## src/rtl/hilo_if.sv

```systemverilog
// EX-stage HI/LO bus: multiplier handshake, move-to/from requests and architectural results.
interface hilo_if;
  logic        mul_issue;
  logic [63:0] prod_in;
  logic        prod_valid;
  logic [1:0]  rd_sel;
  logic [1:0]  wr_sel;
  logic [31:0] wr_data;
  logic        mul_start;
  logic        stall;
  logic [31:0] rd_data;
  logic [31:0] hi;
  logic [31:0] lo;
  logic        mul_err;

  modport master (
    output mul_issue, prod_in, prod_valid, rd_sel, wr_sel, wr_data,
    input  mul_start, stall, rd_data, hi, lo, mul_err
  );

  modport slave (
    input  mul_issue, prod_in, prod_valid, rd_sel, wr_sel, wr_data,
    output mul_start, stall, rd_data, hi, lo, mul_err
  );
endinterface

```

## src/rtl/hilo_unit.sv

```systemverilog
// HI/LO register file: captures multiplier products, services MFHI/MFLO/MTHI/MTLO,
// stalls requests while a multiply is in flight and aborts a multiply that never completes.
module hilo_unit #(
  parameter int unsigned TIMEOUT = 48
) (
  input  logic   clk,
  input  logic   rst_n,
  hilo_if.slave  bus
);
  localparam int unsigned CNT_W = 6;
  localparam int unsigned DW    = 32;

  typedef enum logic {IDLE, BUSY} state_t;

  state_t           r_state;
  logic [CNT_W-1:0] r_cnt;
  logic [DW-1:0]    r_hi;
  logic [DW-1:0]    r_lo;
  logic             r_err;

  logic             w_idle;
  logic             w_req;
  logic [DW-1:0]    w_rd;

  assign w_idle = (r_state == IDLE);
  assign w_req  = bus.mul_issue
                | (bus.rd_sel == 2'b01) | (bus.rd_sel == 2'b10)
                | (bus.wr_sel == 2'b01) | (bus.wr_sel == 2'b10);

  // State, counter and architectural registers.
  always_ff @(posedge clk or negedge rst_n) begin
    if (!rst_n) begin
      r_state <= IDLE;
      r_cnt   <= '0;
      r_hi    <= '0;
      r_lo    <= '0;
      r_err   <= 1'b0;
    end else begin
      case (r_state)
        IDLE: begin
          if (bus.wr_sel == 2'b01) r_hi <= bus.wr_data;
          if (bus.wr_sel == 2'b10) r_lo <= bus.wr_data;
          if (bus.mul_issue) begin
            r_cnt   <= '0;
            r_state <= BUSY;
          end
        end
        BUSY: begin
          if (bus.prod_valid) begin
            r_hi    <= bus.prod_in[63:32];
            r_lo    <= bus.prod_in[31:0];
            r_state <= IDLE;
          end else if (r_cnt == CNT_W'(TIMEOUT - 1)) begin
            r_err   <= 1'b1;
            r_state <= IDLE;
          end else begin
            r_cnt <= r_cnt + CNT_W'(1);
          end
        end
        default: r_state <= IDLE;
      endcase
    end
  end

  // Read mux; reads only return data when no multiply is pending.
  always_comb begin
    w_rd = '0;
    if (w_idle && rst_n) begin
      if (bus.rd_sel == 2'b01) w_rd = r_hi;
      if (bus.rd_sel == 2'b10) w_rd = r_lo;
    end
  end

  // Reset gating keeps the combinational outputs low while reset is held.
  assign bus.mul_start = rst_n & w_idle & bus.mul_issue;
  assign bus.stall     = rst_n & ~w_idle & w_req;
  assign bus.rd_data   = w_rd;
  assign bus.hi        = r_hi;
  assign bus.lo        = r_lo;
  assign bus.mul_err   = r_err;
endmodule
```

## src/flat_wrapper.sv

```systemverilog
// flat-port wrapper written by rule: the top's interface ports become plain ports
module hilo_unit_flat 
#(
  parameter int unsigned TIMEOUT = 48
)
  (clk, rst_n, bus_mul_issue, bus_prod_in, bus_prod_valid, bus_rd_sel, bus_wr_sel, bus_wr_data, bus_mul_start, bus_stall, bus_rd_data, bus_hi, bus_lo, bus_mul_err);
  hilo_if bus_i ();
  input  logic clk;
  input  logic rst_n;
  input wire logic [$bits(bus_i.mul_issue)-1:0] bus_mul_issue;
  input wire logic [$bits(bus_i.prod_in)-1:0] bus_prod_in;
  input wire logic [$bits(bus_i.prod_valid)-1:0] bus_prod_valid;
  input wire logic [$bits(bus_i.rd_sel)-1:0] bus_rd_sel;
  input wire logic [$bits(bus_i.wr_sel)-1:0] bus_wr_sel;
  input wire logic [$bits(bus_i.wr_data)-1:0] bus_wr_data;
  output wire logic [$bits(bus_i.mul_start)-1:0] bus_mul_start;
  output wire logic [$bits(bus_i.stall)-1:0] bus_stall;
  output wire logic [$bits(bus_i.rd_data)-1:0] bus_rd_data;
  output wire logic [$bits(bus_i.hi)-1:0] bus_hi;
  output wire logic [$bits(bus_i.lo)-1:0] bus_lo;
  output wire logic [$bits(bus_i.mul_err)-1:0] bus_mul_err;
  assign bus_i.mul_issue = bus_mul_issue;
  assign bus_i.prod_in = bus_prod_in;
  assign bus_i.prod_valid = bus_prod_valid;
  assign bus_i.rd_sel = bus_rd_sel;
  assign bus_i.wr_sel = bus_wr_sel;
  assign bus_i.wr_data = bus_wr_data;
  assign bus_mul_start = bus_i.mul_start;
  assign bus_stall = bus_i.stall;
  assign bus_rd_data = bus_i.rd_data;
  assign bus_hi = bus_i.hi;
  assign bus_lo = bus_i.lo;
  assign bus_mul_err = bus_i.mul_err;
  hilo_unit #(.TIMEOUT(TIMEOUT)) u_core (.clk(clk), .rst_n(rst_n), .bus(bus_i));
endmodule
```

## config.mk

```make
export PLATFORM = asap7
export DESIGN_NAME = hilo_unit_flat
export DESIGN_NICKNAME = d
export VERILOG_FILES = /design/src/rtl/hilo_if.sv /design/src/rtl/hilo_unit.sv /design/src/flat_wrapper.sv
export SDC_FILE = /design/constraint.sdc
export NUM_CORES = 1
export LEC_CHECK = 0
export BUFFER_PORTS_ARGS = -buffer_cell BUFx2_ASAP7_75t_R
export CAP_MARGIN = 30
export CELL_PAD_IN_SITES_DETAIL_PLACEMENT = 0
export CELL_PAD_IN_SITES_GLOBAL_PLACEMENT = 2
export CORE_ASPECT_RATIO = 2
export CORE_MARGIN = 2.5
export CORE_UTILIZATION = 33
export CORNER = TC
export CTS_CLUSTER_SIZE = 12
export DETAILED_ROUTE_END_ITERATION = 10
export PLACE_DENSITY_LB_ADDON = 0.1
export SLEW_MARGIN = 20
export SYNTH_ARGS = -nofsm -noshare
export SYNTH_HDL_FRONTEND = slang
export SYNTH_SLANG_ARGS = --single-unit
export TNS_END_PERCENT = 5
```

## constraint.sdc

```tcl
# times in ps, capacitances in fF
create_clock -name clk -period 370 [get_ports clk]
set_clock_uncertainty 15 [all_clocks]
set_input_delay 37 -clock clk [delete_from_list [all_inputs] [get_ports clk]]
set_output_delay 37 -clock clk [all_outputs]
set_load 0.5 [all_outputs]
```

## asap7_excerpts/config.mk

```make
# Some lines of asap7/config.mk
# A value set with ?= is a default, which the design's own settings replace.
export DONT_USE_CELLS          = *x1p*_ASAP7* *xp*_ASAP7*
export DONT_USE_CELLS          += SDF* ICG*
export PLACE_DENSITY ?= 0.60
export MIN_ROUTING_LAYER       ?= M2
export MIN_CLK_ROUTING_LAYER   ?= M4
export MAX_ROUTING_LAYER       ?= M7
```

## asap7_excerpts/tech.lef

```lef
# Some lines of asap7/lef/asap7_tech_1x_201209.lef
LAYER M1
  TYPE ROUTING ;
  DIRECTION VERTICAL ;
  PITCH 0.036 ;
  WIDTH 0.018 ;
END M1
LAYER M2
  TYPE ROUTING ;
  DIRECTION HORIZONTAL ;
  WIDTH 0.018 ;
  PITCH 0.045 0.036 ;
END M2
LAYER M3
  TYPE ROUTING ;
  DIRECTION VERTICAL ;
  PITCH 0.036 ;
  WIDTH 0.018 ;
END M3
LAYER M4
  TYPE ROUTING ;
  DIRECTION HORIZONTAL ;
  PITCH 0.048 ;
  WIDTH 0.024 ;
END M4
LAYER M5
  TYPE ROUTING ;
  DIRECTION VERTICAL ;
  PITCH 0.048 ;
  WIDTH 0.024 ;
END M5
LAYER M6
  TYPE ROUTING ;
  DIRECTION HORIZONTAL ;
  PITCH 0.064 ;
  WIDTH 0.032 ;
END M6
LAYER M7
  TYPE ROUTING ;
  DIRECTION VERTICAL ;
  PITCH 0.064 ;
  WIDTH 0.032 ;
  TYPE ROUTING ;
  DIRECTION VERTICAL ;
END M7
# Some lines of asap7/lef/asap7sc7p5t_28_R_1x_220121a.lef
SITE asap7sc7p5t
  CLASS CORE ;
  SIZE 0.054 BY 0.270 ;
END asap7sc7p5t
```

## asap7_excerpts/setRC.tcl

```tcl
# Some lines of asap7/setRC.tcl
# kohm/um and fF/um, for estimates until the routed wires are extracted.
set_layer_rc -layer M2 -resistance 4.62311E-02 -capacitance 1.84542E-01
set_layer_rc -layer M3 -resistance 3.63251E-02 -capacitance 1.53955E-01
set_layer_rc -layer M4 -resistance 2.03083E-02 -capacitance 1.89434E-01
set_layer_rc -layer M5 -resistance 1.93005E-02 -capacitance 1.71593E-01
set_layer_rc -layer M6 -resistance 1.18619E-02 -capacitance 1.76146E-01
set_layer_rc -layer M7 -resistance 1.25311E-02 -capacitance 1.47030E-01
set_wire_rc -signal -resistance 3.23151E-02 -capacitance 1.73323E-01
set_wire_rc -clock -resistance 5.13971E-02 -capacitance 1.44549E-01
```

## asap7_excerpts/cells.lib

```liberty
/* Excerpt of the cell library that the flow read, with its values unchanged. It holds, for a
   selection of cell families, the type with the most instances after synthesis of run 1. Some cells
   of the worst setup path after layout of run 1 are included. Delay tables are given for some arcs
   of that path. Further tables are examples, with their first few index points only. All files have
   the units and conditions of the first. Other cells, attributes and tables are omitted. */
/* asap7/lib/NLDM/asap7sc7p5t_AO_RVT_TT_nldm_211120.lib.gz */
library (asap7sc7p5t_AO_RVT_TT_nldm_211120) {
  delay_model : table_lookup;
  capacitive_load_unit (1,ff);
  leakage_power_unit : "1pW";
  time_unit : "1ps";
  voltage_unit : "1V";
  input_threshold_pct_fall : 50;
  input_threshold_pct_rise : 50;
  nom_temperature : 25;
  nom_voltage : 0.7;
  output_threshold_pct_fall : 50;
  output_threshold_pct_rise : 50;
  slew_lower_threshold_pct_fall : 10;
  slew_lower_threshold_pct_rise : 10;
  slew_upper_threshold_pct_fall : 90;
  slew_upper_threshold_pct_rise : 90;
  operating_conditions (PVT_0P7V_25C) {
    process : 1;
    temperature : 25;
    voltage : 0.7;
  }
  cell (AO21x1_ASAP7_75t_R) {
    area : 0.08748;
    leakage_power () {
      value : 121.333;
    }
    pin (Y) {
      direction : output;
      function : "(A1 * A2) + (B)";
      max_capacitance : 46.08;
    }
    pin (A1) {
      direction : input;
      capacitance : 0.556025;
    }
    pin (A2) {
      direction : input;
      capacitance : 0.57002;
    }
    pin (B) {
      direction : input;
      capacitance : 0.570737;
    }
  }
}
/* asap7/lib/NLDM/asap7sc7p5t_INVBUF_RVT_TT_nldm_220122.lib.gz */
library (asap7sc7p5t_INVBUF_RVT_TT_nldm_211120) {
  lu_table_template (delay_template_7x7_x1) {
    variable_1 : input_net_transition;
    variable_2 : total_output_net_capacitance;
  }
  cell (BUFx2_ASAP7_75t_R) {
    area : 0.0729;
    pin (Y) {
      direction : output;
      function : "A";
      max_capacitance : 92.16;
      timing () {
        related_pin : "A";
        timing_sense : positive_unate;
        timing_type : combinational;
        cell_rise (delay_template_7x7_x1) {
          index_1 ("5, 10, 20, 40, 80, 160, 320");
          index_2 ("1.44, 2.88, 5.76, 11.52, 23.04, 46.08, 92.16");
          values ( \
            "17.1391, 20.4947, 26.5415, 38.1179, 60.9729, 106.576, 197.685", \
            "18.9382, 22.2233, 28.3809, 39.8884, 62.7182, 108.327, 199.436", \
            "22.2077, 25.515, 31.5351, 43.0399, 65.9169, 111.526, 202.637", \
            "27.6291, 31.04, 37.1229, 48.6769, 71.4952, 117.088, 208.215", \
            "34.9755, 38.488, 44.615, 56.2311, 79.1033, 124.755, 215.846", \
            "44.65, 48.4698, 54.6971, 66.3408, 89.2373, 135.164, 226.117", \
            "56.8816, 61.3067, 67.9985, 79.7046, 102.412, 148.057, 239.265" \
          );
        }
      }
    }
    pin (A) {
      direction : input;
      capacitance : 0.534279;
    }
  }
  cell (INVx1_ASAP7_75t_R) {
    area : 0.04374;
    leakage_power () {
      value : 51.1588;
    }
    pin (Y) {
      direction : output;
      function : "!A";
      max_capacitance : 46.08;
    }
    pin (A) {
      direction : input;
      capacitance : 0.619928;
    }
  }
}
/* asap7/lib/NLDM/asap7sc7p5t_OA_RVT_TT_nldm_211120.lib.gz */
library (asap7sc7p5t_OA_RVT_TT_nldm_211120) {
  cell (OAI21x1_ASAP7_75t_R) {
    area : 0.11664;
    leakage_power () {
      value : 140.085;
    }
    pin (Y) {
      direction : output;
      function : "(!A1 * !A2) + (!B)";
      max_capacitance : 46.08;
    }
    pin (A1) {
      direction : input;
      capacitance : 1.1124;
    }
    pin (A2) {
      direction : input;
      capacitance : 0.952497;
    }
    pin (B) {
      direction : input;
      capacitance : 1.25069;
    }
  }
}
/* asap7/lib/NLDM/asap7sc7p5t_SEQ_RVT_TT_nldm_220123.lib */
library (asap7sc7p5t_SEQ_RVT_TT_nldm_220123) {
  lu_table_template (delay_template_7x7) {
    variable_1 : input_net_transition;
    variable_2 : total_output_net_capacitance;
  }
  power_lut_template (passive_power_template_7x1) {
    variable_1 : input_transition_time;
  }
  cell (DFFASRHQNx1_ASAP7_75t_R) {
    area : 0.37908;
    leakage_power () {
      value : 288.555;
    }
    pin (QN) {
      direction : output;
      function : "IQN";
      max_capacitance : 46.08;
      timing () {
        related_pin : "CLK";
        timing_sense : non_unate;
        timing_type : rising_edge;
        cell_rise (delay_template_7x7) {
          index_1 ("5, 10, 20, 40, 80, 160, 320");
          index_2 ("0.72, 1.44, 2.88, 5.76, 11.52, 23.04, 46.08");
          values ( \
            "51.286, 56.4726, 65.0016, 79.1087, 103.387, 149.391, 240.437", \
            "53.0107, 58.1956, 66.7304, 80.8384, 105.117, 151.12, 242.151", \
            "56.3661, 61.5683, 70.0939, 84.197, 108.496, 154.343, 245.679", \
            "61.9452, 67.1315, 75.668, 89.7751, 114.05, 160.054, 251.087", \
            "69.8395, 75.034, 83.5705, 97.6775, 121.97, 167.944, 259.157", \
            "80.5917, 85.7686, 94.3048, 108.414, 132.658, 178.637, 269.669", \
            "94.6007, 99.7828, 108.309, 122.414, 146.703, 192.672, 283.54" \
          );
        }
      }
    }
    pin (CLK) {
      direction : input;
      capacitance : 0.462899;
      internal_power () {
        when : "(!D * !RESETN * !SETN * !QN)";
        rise_power (passive_power_template_7x1) {
          index_1 ("5, 10");
          values ( \
            "0.267014, 0.264108" \
          );
        }
      }
    }
    pin (D) {
      direction : input;
      capacitance : 0.561679;
    }
    pin (RESETN) {
      direction : input;
      capacitance : 0.73979;
    }
    pin (SETN) {
      direction : input;
      capacitance : 1.07945;
    }
    ff (IQN,IQNN) {
      clear : "!SETN";
      clocked_on : "CLK";
      next_state : "!D";
      preset : "!RESETN";
    }
  }
}
/* asap7/lib/NLDM/asap7sc7p5t_SIMPLE_RVT_TT_nldm_211120.lib.gz */
library (asap7sc7p5t_SIMPLE_RVT_TT_nldm_211120) {
  lu_table_template (delay_template_7x7_x1) {
    variable_1 : input_net_transition;
    variable_2 : total_output_net_capacitance;
  }
  cell (AND3x1_ASAP7_75t_R) {
    area : 0.08748;
    pin (Y) {
      direction : output;
      function : "(A * B * C)";
      max_capacitance : 46.08;
      timing () {
        related_pin : "A";
        timing_sense : positive_unate;
        timing_type : combinational;
        cell_rise (delay_template_7x7_x1) {
          index_1 ("5, 10, 20, 40, 80, 160, 320");
          index_2 ("0.72, 1.44, 2.88, 5.76, 11.52, 23.04, 46.08");
          values ( \
            "21.9032, 25.6856, 32.1542, 43.9193, 66.7778, 112.209, 202.934", \
            "23.199, 27.0287, 33.423, 45.264, 68.1175, 113.545, 204.27", \
            "26.0651, 29.7847, 36.242, 48.0587, 70.9473, 116.391, 207.117", \
            "30.938, 34.7693, 41.3084, 53.1461, 75.9972, 121.454, 212.187", \
            "37.527, 41.366, 47.9587, 60.032, 83.1851, 128.678, 219.423", \
            "46.8281, 50.8046, 57.4809, 69.4922, 92.6312, 138.593, 229.408", \
            "59.5596, 63.9331, 70.9588, 83.0421, 106.127, 151.84, 243.007" \
          );
        }
      }
    }
    pin (A) {
      direction : input;
      capacitance : 0.589755;
    }
    pin (B) {
      direction : input;
      capacitance : 0.553015;
    }
    pin (C) {
      direction : input;
      capacitance : 0.55229;
    }
  }
}
```

Word level (Yosys, flattened, before mapping)
Index checks and enable logic that the tools add are counted.
W data, S select, Z words.

cells by class
  add/sub/neg operators = 1
  reductions and logical operators = 5
  equality and inequality tests = 11
  bitwise gates (word level) = 10
  mux-type cells = 17

operators by type and width
  kind                   count
  $mux W32               7
  $pmux W32 S2           2
  $mux W6                3
  $ne A2 B2 Y1 const B   6
  $pmux W6 S2            1
  $add A6 B1 Y6 const B  1
  $eq A6 B6 Y1 const B   1
  $reduce_and A3 Y1      2
  $and A1 B1 Y1          4
  $eq A2 B1 Y1 const B   2
  $eq A2 B2 Y1 const B   2
  $or A1 B1 Y1           4
  $reduce_and A2 Y1      2
  $mux W1                3
  $not A1 Y1             2
  $pmux W1 S2            1
  $logic_and A1 B1 Y1    1

word-level totals
  flip-flop bits (word level) = 72
  input bits = 104
  output and inout port bits = 99

Longest topological paths before layout
Gate-level depths: netlist of run 1.

  word-level depth = 6
  mapped depth = 7
  mapped depth without buffers = 4

Worst setup path after synthesis of run 1
Ideal clock, no wire load.

  path type = flip-flop to flip-flop
  start = reg u_core.r_cnt[1]
  end = reg u_core.r_cnt[2]
  path buffers = 2
  arrival time = 216.2 ps
  data required time = 326.4 ps
  slack = 110.2 ps
  cell stages (with the launch flop) = 7
  library setup time = 28.6 ps
  period minus slack after synthesis = 259.8 ps
  cells stage by stage = DFFASRHQNx1 > BUFx6f > OR4x1 > OA31x2 > AO21x1 > BUFx3 > OAI21x1

on the way
  longest elaborated chain between the ends = 4
  elaborated cells on any way between the ends = 7
  classes of those cells = add/sub (1); eq/ne (2); mux (3); reduce/logical (1)

ends and longest elaborated chain
  what                    line             text
  from (decl)             hilo_unit.sv:16  logic [CNT_W-1:0] r_cnt;
  from (signal assigned)  hilo_unit.sv:57  r_cnt <= r_cnt + CNT_W'(1);
  $add A6 B1 Y6           hilo_unit.sv:57
  $mux W6                 hilo_unit.sv:53  end else if (r_cnt == CNT_W'(TIMEOUT - 1)) begin
  $mux W6                 hilo_unit.sv:49  if (bus.prod_valid) begin
  $pmux W6 S2             hilo_unit.sv:39  case (r_state)

Parallel ways exist; a longest one is shown, timed or not. The select of a mux whose other input is x is not followed.
A chain may end at the register's enable or synchronous reset.

Worst setup path after layout of run 1
  start = reg u_core.r_state
  end = out bus_rd_data[30]

on the way
  longest elaborated chain between the ends = 3

ends and longest elaborated chain
  what                    line                text
  from (decl)             hilo_unit.sv:15     state_t r_state;
  from (signal assigned)  hilo_unit.sv:33     r_state <= IDLE;
  from (signal assigned)  hilo_unit.sv:45     r_state <= BUSY;
  from (signal assigned)  hilo_unit.sv:52     r_state <= IDLE;
  $not A1 Y1              hilo_unit.sv:25     assign w_idle = (r_state == IDLE);
  $logic_and A1 B1 Y1     hilo_unit.sv:68     if (w_idle && rst_n) begin
  $mux W32                hilo_unit.sv:68
  to (decl)               flat_wrapper.sv:18  output wire logic [$bits(bus_i.rd_data)-1:0] bus_rd_data;

Every way passes these cells.

The excerpt's cells in the synthesized netlist of run 1
instances and area
  cell                           count  area of all instances (µm²)
  INVx1                          139    6.080
  DFFASRHQNx1                    72     27.294
  OAI21x1                        68     7.932
  AO21x1                         66     5.774
  BUFx2                          36     2.624
  AND3x1                         35     3.062
  types not in the excerpt (21)  171    18.312
  all cells                      587    71.078

Cell delays on the worst setup path of the routed design of run 1
With extracted wires. A load is pins plus wire; the timer also models wire resistance, so a delay can differ from the table's value at that load.

launch
  path type = flip-flop to output port
  clock arrival at the launching flip-flop = 65.3 ps

arc by arc
  cell         pins       edges         input wire delay (ps)  input transition (ps)  fanout  output load (fF)  cell delay (ps)  output arrival (ps)
  DFFASRHQNx1  CLK to QN  rise to rise  0.0                    22.8                   2       2.12              66.3             131.6
  BUFx10       A to Y     rise to rise  0.2                    32.9                   35      35.61             38.9             170.6
  BUFx10       A to Y     rise to rise  3.7                    44.7                   43      45.32             39.0             213.4
  AND3x1       A to Y     rise to rise  27.5                   97.6                   1       0.93              40.7             281.5
  BUFx2        A to Y     rise to rise  0.1                    16.2                   1       0.82              19.5             301.2

end of the path
  arrival time = 301.3 ps
  data required time = 318.0 ps
  slack = 16.7 ps

==> flow_summary.ini, run 1 <==
[status]
status = finished clean

[clock_network]
clk_latency_ps = 65
cts.clk_slew.worst_paths_ps = 23
cts_tree = done
clock_path_buffers = 2
cts_sinks = 72
cts_buffers = 9
cts_root_buf = BUFx4
h-tree-depth = 3

[synth]
synth_compound_area_share_pct = 36.4
syn_area_um2 = 71.1
synth_cells = 587
ys_seq_area_share_pct = 38.4
yosysMostFrequentCell = INVx1
synth_comb_area_leader = compound AO/OA/AOI/OAI gates
synth_top_cell_area_share_pct = 38.4
synth_ff_type = DFFASRHQNx1
synth_commonest_cells = INVx1, DFFASRHQNx1, OAI21x1
yosysTopAreaCell = DFFASRHQNx1
ys_types = 27
synth_xor_area_share_pct = 0.226
synth_area_leaders = DFFASRHQNx1, OAI21x1, OA21x2
ys_ff_latch = 72
yosys.area_share.simple_pct = 10.9
yosysWarnings = 1
synth_async_sr_flop_share_pct = 100
syn_avg_cell_area_um2 = 0.121
yosys.area_share.adder_pct = 0

[floorplan]
die_h_um = 25.8
core_um2 = 212
die_area_um2 = 396
io-pin-count = 203
rows = 76
die_w_um = 15.4
initial_core_util_pct = 33.6

[timing]
worst_slew_pin_slew_ps = 99.4
setup_tns_ps = 0
max-slew-margin-rel_pct = 68.9
fin_crit_sh_pct = 95.5
setup_violations = 0
period_needed_ps = 353
hold_viol = 0
slew_viol_final = 0
rsz0062_at_grt = false
max_freq_mhz = 2830

[final_layout]
utilization_pct = 44.6
fin_nets = 956
postLayoutCellArea_um2 = 94.5
diodes = 0
layout-drive-gt1-share_pct = 37.5
areaGrowthSynthToFinish_pct = 32.9

[route]
drc = 0
wire_per_inst_um = 2.49
num_vias = 6101
vias_per_cell = 6.05
first_iter_violations = 79
wl_um = 2520
m3WireLength_um = 1210
wirelength_m2_um = 857
drt_pass1_iterations = 4
dr_wl_m4_um = 307
ant_nets = 0

[setup_path]
cp-start-kind = flip-flop
crit_fanout = 43
setup.worst_path.end_class = output port
arrival_ps = 301
worstSetupPathType = flip-flop to output port
worstPathRequired_ps = 318

[power]
intPower_mw = 0.555
p_seq_share_pct = 37.6
clkPwrFrac_pct = 19.3
power_switching_mw = 0.334
totalPowerFinal_mw = 0.890
power.share.switching_pct = 37.6
ir_drop_v = 0.00248
p_comb_share_pct = 43.1
cellPowerDensity_nw_per_um2 = 9420
power.leakage_nw = 67.7

[placement]
gp_congestion = 0.550
placed_area_um2 = 91.9
numPortBuffers = 202
hpwl_um = 2000

[global_route]
grt.busiest_layer = M3
grt_max_degree = 45
grt_first_pass_wirelength_um = 3620
grt_pass1_vias = 5851
grtUsagem4_pct = 4.42
m2_usage_pct = 13.9
grt_usage_pct = 7.51
use_m3_pct = 15.2
overflow = 0

[job]
maxCapViolations = 0

[worst_hold_path]
hold_path.class = input port to flip-flop
## placed cells by master (no fill, tap or decap), types with 2 or more instances in the layout
cell and instances:
NOR2x1 5, INVx1 139, AO21x1 66, AND3x1 35, BUFx4 9, DFFASRHQNx1 72, NAND2x1 37, BUFx6f 3
OAI22x1 32, BUFx8 2, BUFx3 15, OA21x2 67, TIEHIx1 72, BUFx2 211, BUFx10 6, OAI21x1 68
OR4x1 5
## stage by stage
stage	hold slack (ps)	worst slack (ps)	std cells
detailed placement	27.6	73.8	984
finish	4.44	16.7	1009
floorplan	0.837	110	658
global route	0.0426	5.29	1009
CTS	0.357	17.0	1004
global placement	28.2	77.4	984
## metal layers
layer	vias to the layer above	share of wire (%)
M4	88	12
M2	3305	34
M1	2359	-
M7	-	0
M3	349	48
M5	0	5.4
M6	0	0
## worst paths after layout
path / startpoint / end / slack [ps] / depth (start not counted)
setup / recovery: u_core.r_state / bus_rd_data[30] / 17 / 4
hold / removal: bus_prod_in[14] / u_core.bus.lo[14] / 4 / 5
setup reg to reg: u_core.r_state / u_core.bus.lo[30] / 66 / 6
hold reg to reg: u_core.bus.mul_err / u_core.bus.mul_err / 41 / 1
max in group asynchronous: rst_n / u_core.bus.hi[1] / 255 / 5
min in group asynchronous: rst_n / u_core.bus.lo[23] / 8 / 4
## critical path, stage by stage, from the launching register on
cell and delay (ps):
DFFASRHQNx1 66, BUFx10 39, BUFx10 39, AND3x1 41, BUFx2 20
## state kept, by name, indices dropped and copies added, names as in the netlist
signal,cells
u_core.bus.hi,32
u_core.bus.lo,32
u_core.r_cnt,6
u_core.bus.mul_err,1
u_core.r_state,1
## final cells by class
type	count	area (um2)
Clock buffer	15	1.82
Clock inverter	1	0.0729
Fill cell	1252	117
Inverter	140	6.14
Multi-Input combinational cell	326	33.8
Sequential cell	72	27.3
Tap cell	152	4.43
Tie cell	72	3.15
Timing Repair Buffer	231	17.8
## kinds of logic after synthesis
group	count (synthesis)
and+or+nand+nor	87
buffers and inverters	188
xor gates and xnor gates	1
AOI/OAI and AO/OA	238
other	1
DFF	72
## what timing repair did
| item | 4_1_cts | 5_1_grt |
|---|---|---|
| setup buffers | 0 | 1 |
| setup endpoints to repair | 0 | 5 |
| gates resized for setup | 0 | 1 |
| hold buffers | 4 | 4 |
| endpoints found under the hold margin | 31 | 4 |
## power groups by stage
stage / combinational [mW] / clock [mW] / sequential (mW)
after global placement: 0.386 / 0 / 0.340
after floorplan: 0.260 / 0 / 0.329
after global routing: 0.410 / 0.182 / 0.339
after CTS: 0.390 / 0.175 / 0.335
final: 0.384 / 0.172 / 0.335
after detailed placement: 0.387 / 0 / 0.341
Note: power is estimated with default switching activity, not from simulation.
==> run 2: changes to the inputs <==
Settings changed: CELL_PAD_IN_SITES_DETAIL_PLACEMENT 0 to 1.
==> flow_summary.ini, run 2 (synthesis gave the netlist of run 1 again) <==
[status]
status = finished clean

[final_layout]
fill_cells = 1535
regArea_um2 = 27.3
postLayoutCellArea_um2 = 94.7
fin_nets = 957
areaGrowthSynthToFinish_pct = 33.2
diodes = 0
final_cell_mix = BUFx2, INVx1, DFFASRHQNx1, TIEHIx1, OAI21x1
final_common_cell = BUFx2
layout-drive-gt1-share_pct = 37.5
multi_input_area_um2 = 33.8

[setup_path]
crit_slowest_cell = DFFASRHQNx1
reg2reg_depth = 6
cp-start-kind = flip-flop
crit_path_max_incr_delay_ps = 69
crit_fanout = 35
worstPathRequired_ps = 318
worstReg2RegEnd = u_core.bus.hi[10]
worstSetupPathType = flip-flop to output port
setup.worst_path.end_class = output port
reg2reg_from = u_core.r_state
worstPathCellList = BUFx10 -> BUFx6f -> AND3x1 -> BUFx2
arrival_ps = 298
ff2ff_setup_slack_ps = 67

[route]
m3WireLength_um = 1300
wl_um = 2600
ant_nets = 0
first_iter_violations = 80
vias_per_cell = 6.20
dr_wl_m4_um = 308
num_vias = 6259
drt_pass1_iterations = 4
wirelength_m2_um = 864
drc = 0
wire_per_inst_um = 2.57

[clock_network]
clk_latency_ps = 65
cts_setup_buffers = 0
cts_tree = done
cts_buffers = 9
clock_path_buffers = 2
cts.clk_slew.worst_paths_ps = 23
cts_root_buf = BUFx4
h-tree-depth = 3
cts_sinks = 72

[timing]
slew_viol_final = 0
holdWs_ps = 4.73
rsz0062_at_grt = false
max_freq_mhz = 2860
setup_violations = 0
setup_slack_ps = 20.3
period_needed_ps = 350
setup_tns_ps = 0
worst_slew_pin_slew_ps = 99.9
hold_viol = 0
max-slew-margin-rel_pct = 68.8
fin_crit_sh_pct = 94.5

[power]
power_switching_mw = 0.338
power.leakage_nw = 67.9
p_comb_share_pct = 42.5
clkPwrFrac_pct = 20.5
ir_drop_v = 0.00284
p_seq_share_pct = 37.1
cellPowerDensity_nw_per_um2 = 9560
intPower_mw = 0.567
power.share.switching_pct = 37.3

[placement]
placed_area_um2 = 91.9
gp_congestion = 0.550
hpwl_um = 2070
numPortBuffers = 202
place_ws_ps = 70.9

[worst_hold_path]
hold_path.class = input port to flip-flop
hold_path_depth = 5
hold_end = u_core.bus.lo[15]
hold_start = bus_prod_in[15]

[floorplan]
die_area_um2 = 396
die_w_um = 15.4
io-pin-count = 203
rows = 76
die_h_um = 25.8
core_um2 = 212
initial_core_util_pct = 33.6

[global_route]
grt_max_degree = 45
overflow = 0
grt_pass1_vias = 6168
grt_first_pass_wirelength_um = 3770
grt_usage_pct = 7.81

[job]
maxCapViolations = 0
-- run 2: power groups by stage --
stage / Sequential, mW / Combinational (mW) / Clock [mW]
2_1_floorplan: 0.329 / 0.260 / 0
3_3_place_gp: 0.340 / 0.386 / 0
3_5_place_dp: 0.342 / 0.389 / 0
4_1_cts: 0.336 / 0.392 / 0.188
5_1_grt: 0.339 / 0.412 / 0.196
6_report: 0.335 / 0.384 / 0.185
-- run 2: worst max-delay path by stage --
| stage | from | end | slack (ps) | depth (start not counted) |
|---|---|---|---|---|
| 2_1_floorplan | u_core.r_cnt[1] | u_core.r_cnt[2] | 110 | 6 |
| 3_3_place_gp | u_core.r_state | u_core.r_cnt[5] | 77 | 5 |
| 3_5_place_dp | u_core.r_state | u_core.r_cnt[5] | 71 | 5 |
| 4_1_cts | u_core.r_state | bus_mul_start | 19 | 4 |
| 5_1_grt | u_core.r_state | bus_rd_data[7] | 5 | 4 |
| 6_report | u_core.r_state | bus_rd_data[19] | 20 | 4 |
-- run 2: metal layers --
metal	up-vias	track usage (%)	share of wire [%]
M3	352	16.2	50
M4	89	4.80	12
M5	4	2.80	4.7
M6	0	0	0.039
M7	-	0	0
M1	2361	-	-
M2	3453	14.2	33
-- run 2: area by class of cell --
class / count / share of cell area (%)
Clock buffer: 16 / 2.17
Tie cell: 72 / 3.33
Multi-Input combinational cell: 326 / 35.7
Timing Repair Buffer: 232 / 18.8
Sequential cell: 72 / 28.8
Tap cell: 152 / 4.68
Inverter: 140 / 6.48
-- run 2: stage by stage --
stage | utilization [%] | total power, mW | cells
2_1_floorplan | - | 0.589 | 658
3_3_place_gp | 43.4 | 0.726 | 984
3_5_place_dp | 43.4 | 0.731 | 984
4_1_cts | 44.6 | 0.915 | 1005
5_1_grt | 44.7 | 0.947 | 1010
6_report | 44.7 | 0.905 | 1010
-- run 2: worst max-delay path: cells and delay by family (launching register included) --
kind,cells,cell delay [ps]
buf+inv,3,101
flops,1,69
simple gates,1,37
-- run 2: repair_timing --
item                                   CTS  global route
hold buffers                             5             5
endpoints found under the hold margin   27             5
gates resized for setup                  0             0
==> run 3: changes to the inputs <==
Settings changed: CELL_PAD_IN_SITES_GLOBAL_PLACEMENT 2 to 1, CORE_UTILIZATION 33 to 39.
Clock period 370 ps to 385 ps, I/O delays scaled along.
==> flow_summary.ini, run 3 (synthesis gave the netlist of run 1 again) <==
[status]
status = finished with violations
violations = negative setup slack

[power]
power.leakage_nw = 67.5
totalPowerFinal_mw = 0.859
cellPowerDensity_nw_per_um2 = 9170
ir_drop_v = 0.00271

[timing]
setup_slack_ps = -12.9
hold_viol = 0
fin_crit_sh_pct = 103
max_freq_mhz = 2510
period_needed_ps = 398
max-slew-margin-rel_pct = 15.5
holdWs_ps = 5.21
rsz0062_at_grt = false
setup_violations = 12
slew_viol_final = 0
worst_slew_pin_slew_ps = 270

[setup_path]
reg2reg_depth = 5
cp-start-kind = flip-flop
ff2ff_setup_slack_ps = 10
reg2reg_from = u_core.r_state
worstReg2RegEnd = u_core.bus.lo[14]
worstPathRequired_ps = 332
crit_fanout = 139
arrival_ps = 344
worstSetupPathType = flip-flop to output port
setup.worst_path.end_class = output port

[worst_hold_path]
hold_path.class = input port to async pin

[placement]
placed_area_um2 = 91.5
hpwl_um = 1950
gp_congestion = 0.567
numPortBuffers = 202
place_ws_ps = 68.5

[clock_network]
cts_buffers = 9
h-tree-depth = 3
cts_resized = 0
cts.clk_slew.worst_paths_ps = 25
cts_tree = done
cts_root_buf = BUFx4
clock_path_buffers = 2
cts_sinks = 72
clk_latency_ps = 64
cts_setup_buffers = 0

[final_layout]
final_cell_mix = BUFx2, INVx1, DFFASRHQNx1, TIEHIx1, OAI21x1
areaGrowthSynthToFinish_pct = 31.9
diodes = 0
final_common_cell = BUFx2
postLayoutCellArea_um2 = 93.7
utilization_pct = 52.9
layout-drive-gt1-share_pct = 37.0
fin_nets = 950

[floorplan]
initial_core_util_pct = 40.1
core_um2 = 177
rows = 69
die_h_um = 24.1
die_w_um = 14.5
die_area_um2 = 350
io-pin-count = 203

[route]
first_iter_violations = 128
vias_per_cell = 6.28
drt_pass1_iterations = 4
wl_um = 2460
num_vias = 6207
drc = 0
ant_nets = 0
wire_per_inst_um = 2.49

[global_route]
grt_usage_pct = 8.30
grt_first_pass_wirelength_um = 3620
grt_max_degree = 140
overflow = 0
grt_pass1_vias = 6355

[job]
maxCapViolations = 0
==> run 3: cell types whose count changed in the layout (fill, tap and decap cells not counted), sizes merged <==
cell,previous run,this run
BUF,248,238
INV,140,143
==> run 3: cell type report <==
| type | instances | area [um2] |
|---|---|---|
| Clock buffer | 13 | 1.71 |
| Clock inverter | 3 | 0.233 |
| Fill cell | 1430 | 83.3 |
| Inverter | 140 | 6.14 |
| Multi-Input combinational cell | 326 | 33.8 |
| Sequential cell | 72 | 27.3 |
| Tap cell | 138 | 4.02 |
| Tie cell | 72 | 3.15 |
| Timing Repair Buffer | 225 | 17.4 |
==> run 3: repair_timing <==
| action | CTS | global route |
|---|---|---|
| endpoints found under the hold margin | 30 | 0 |
| endpoints found under the setup margin | 0 | 2 |
| hold buffers | 4 | 0 |
==> run 3: worst max path at each step <==
stage,depth (start not counted),slack [ps],from,to
after floorplan,6,125,u_core.r_cnt[1],u_core.r_cnt[2]
after global placement,5,75,u_core.r_state,u_core.bus.lo[21]
after detailed placement,5,68,u_core.r_state,u_core.bus.lo[22]
after CTS,3,47,u_core.r_state,bus_rd_data[14]
after global routing,3,34,u_core.r_state,bus_rd_data[18]
final,3,-13,u_core.r_state,bus_rd_data[14]
==> run 3: worst max-delay path, stage by stage, from the launching register on <==
cell	delay, ps
DFFASRHQNx1	74
BUFx24	45
AND3x1	58
BUFx2	21
==> run 3: power by group <==
group | internal [mW] | leakage, nW | total, mW | switching [mW]
logic | 0.177 | 52.9 | 0.370 | 0.192
registers | 0.270 | 12.1 | 0.322 | 0.0527
clock network | 0.0863 | 2.49 | 0.168 | 0.0812
==> run 3: layer usage <==
metal / wire [um] / vias to the layer above / share of wire [%] / GRT usage, %
M7: 0 / - / 0 / 0
M5: 169 / 0 / 6.9 / 3.69
M6: 0 / 0 / 0 / 0
M4: 335 / 99 / 14 / 5.78
M1: - / 2347 / - / -
M3: 1240 / 385 / 51 / 17.7
M2: 710 / 3376 / 29 / 13.3
==> run 3: metrics by stage <==
stage | TNS (ps) | cells
4_1_cts | 0 | 989
3_3_place_gp | 0 | 969
5_1_grt | 0 | 989
6_report | -82.3 | 989
3_5_place_dp | 0 | 969
2_1_floorplan | 0 | 658
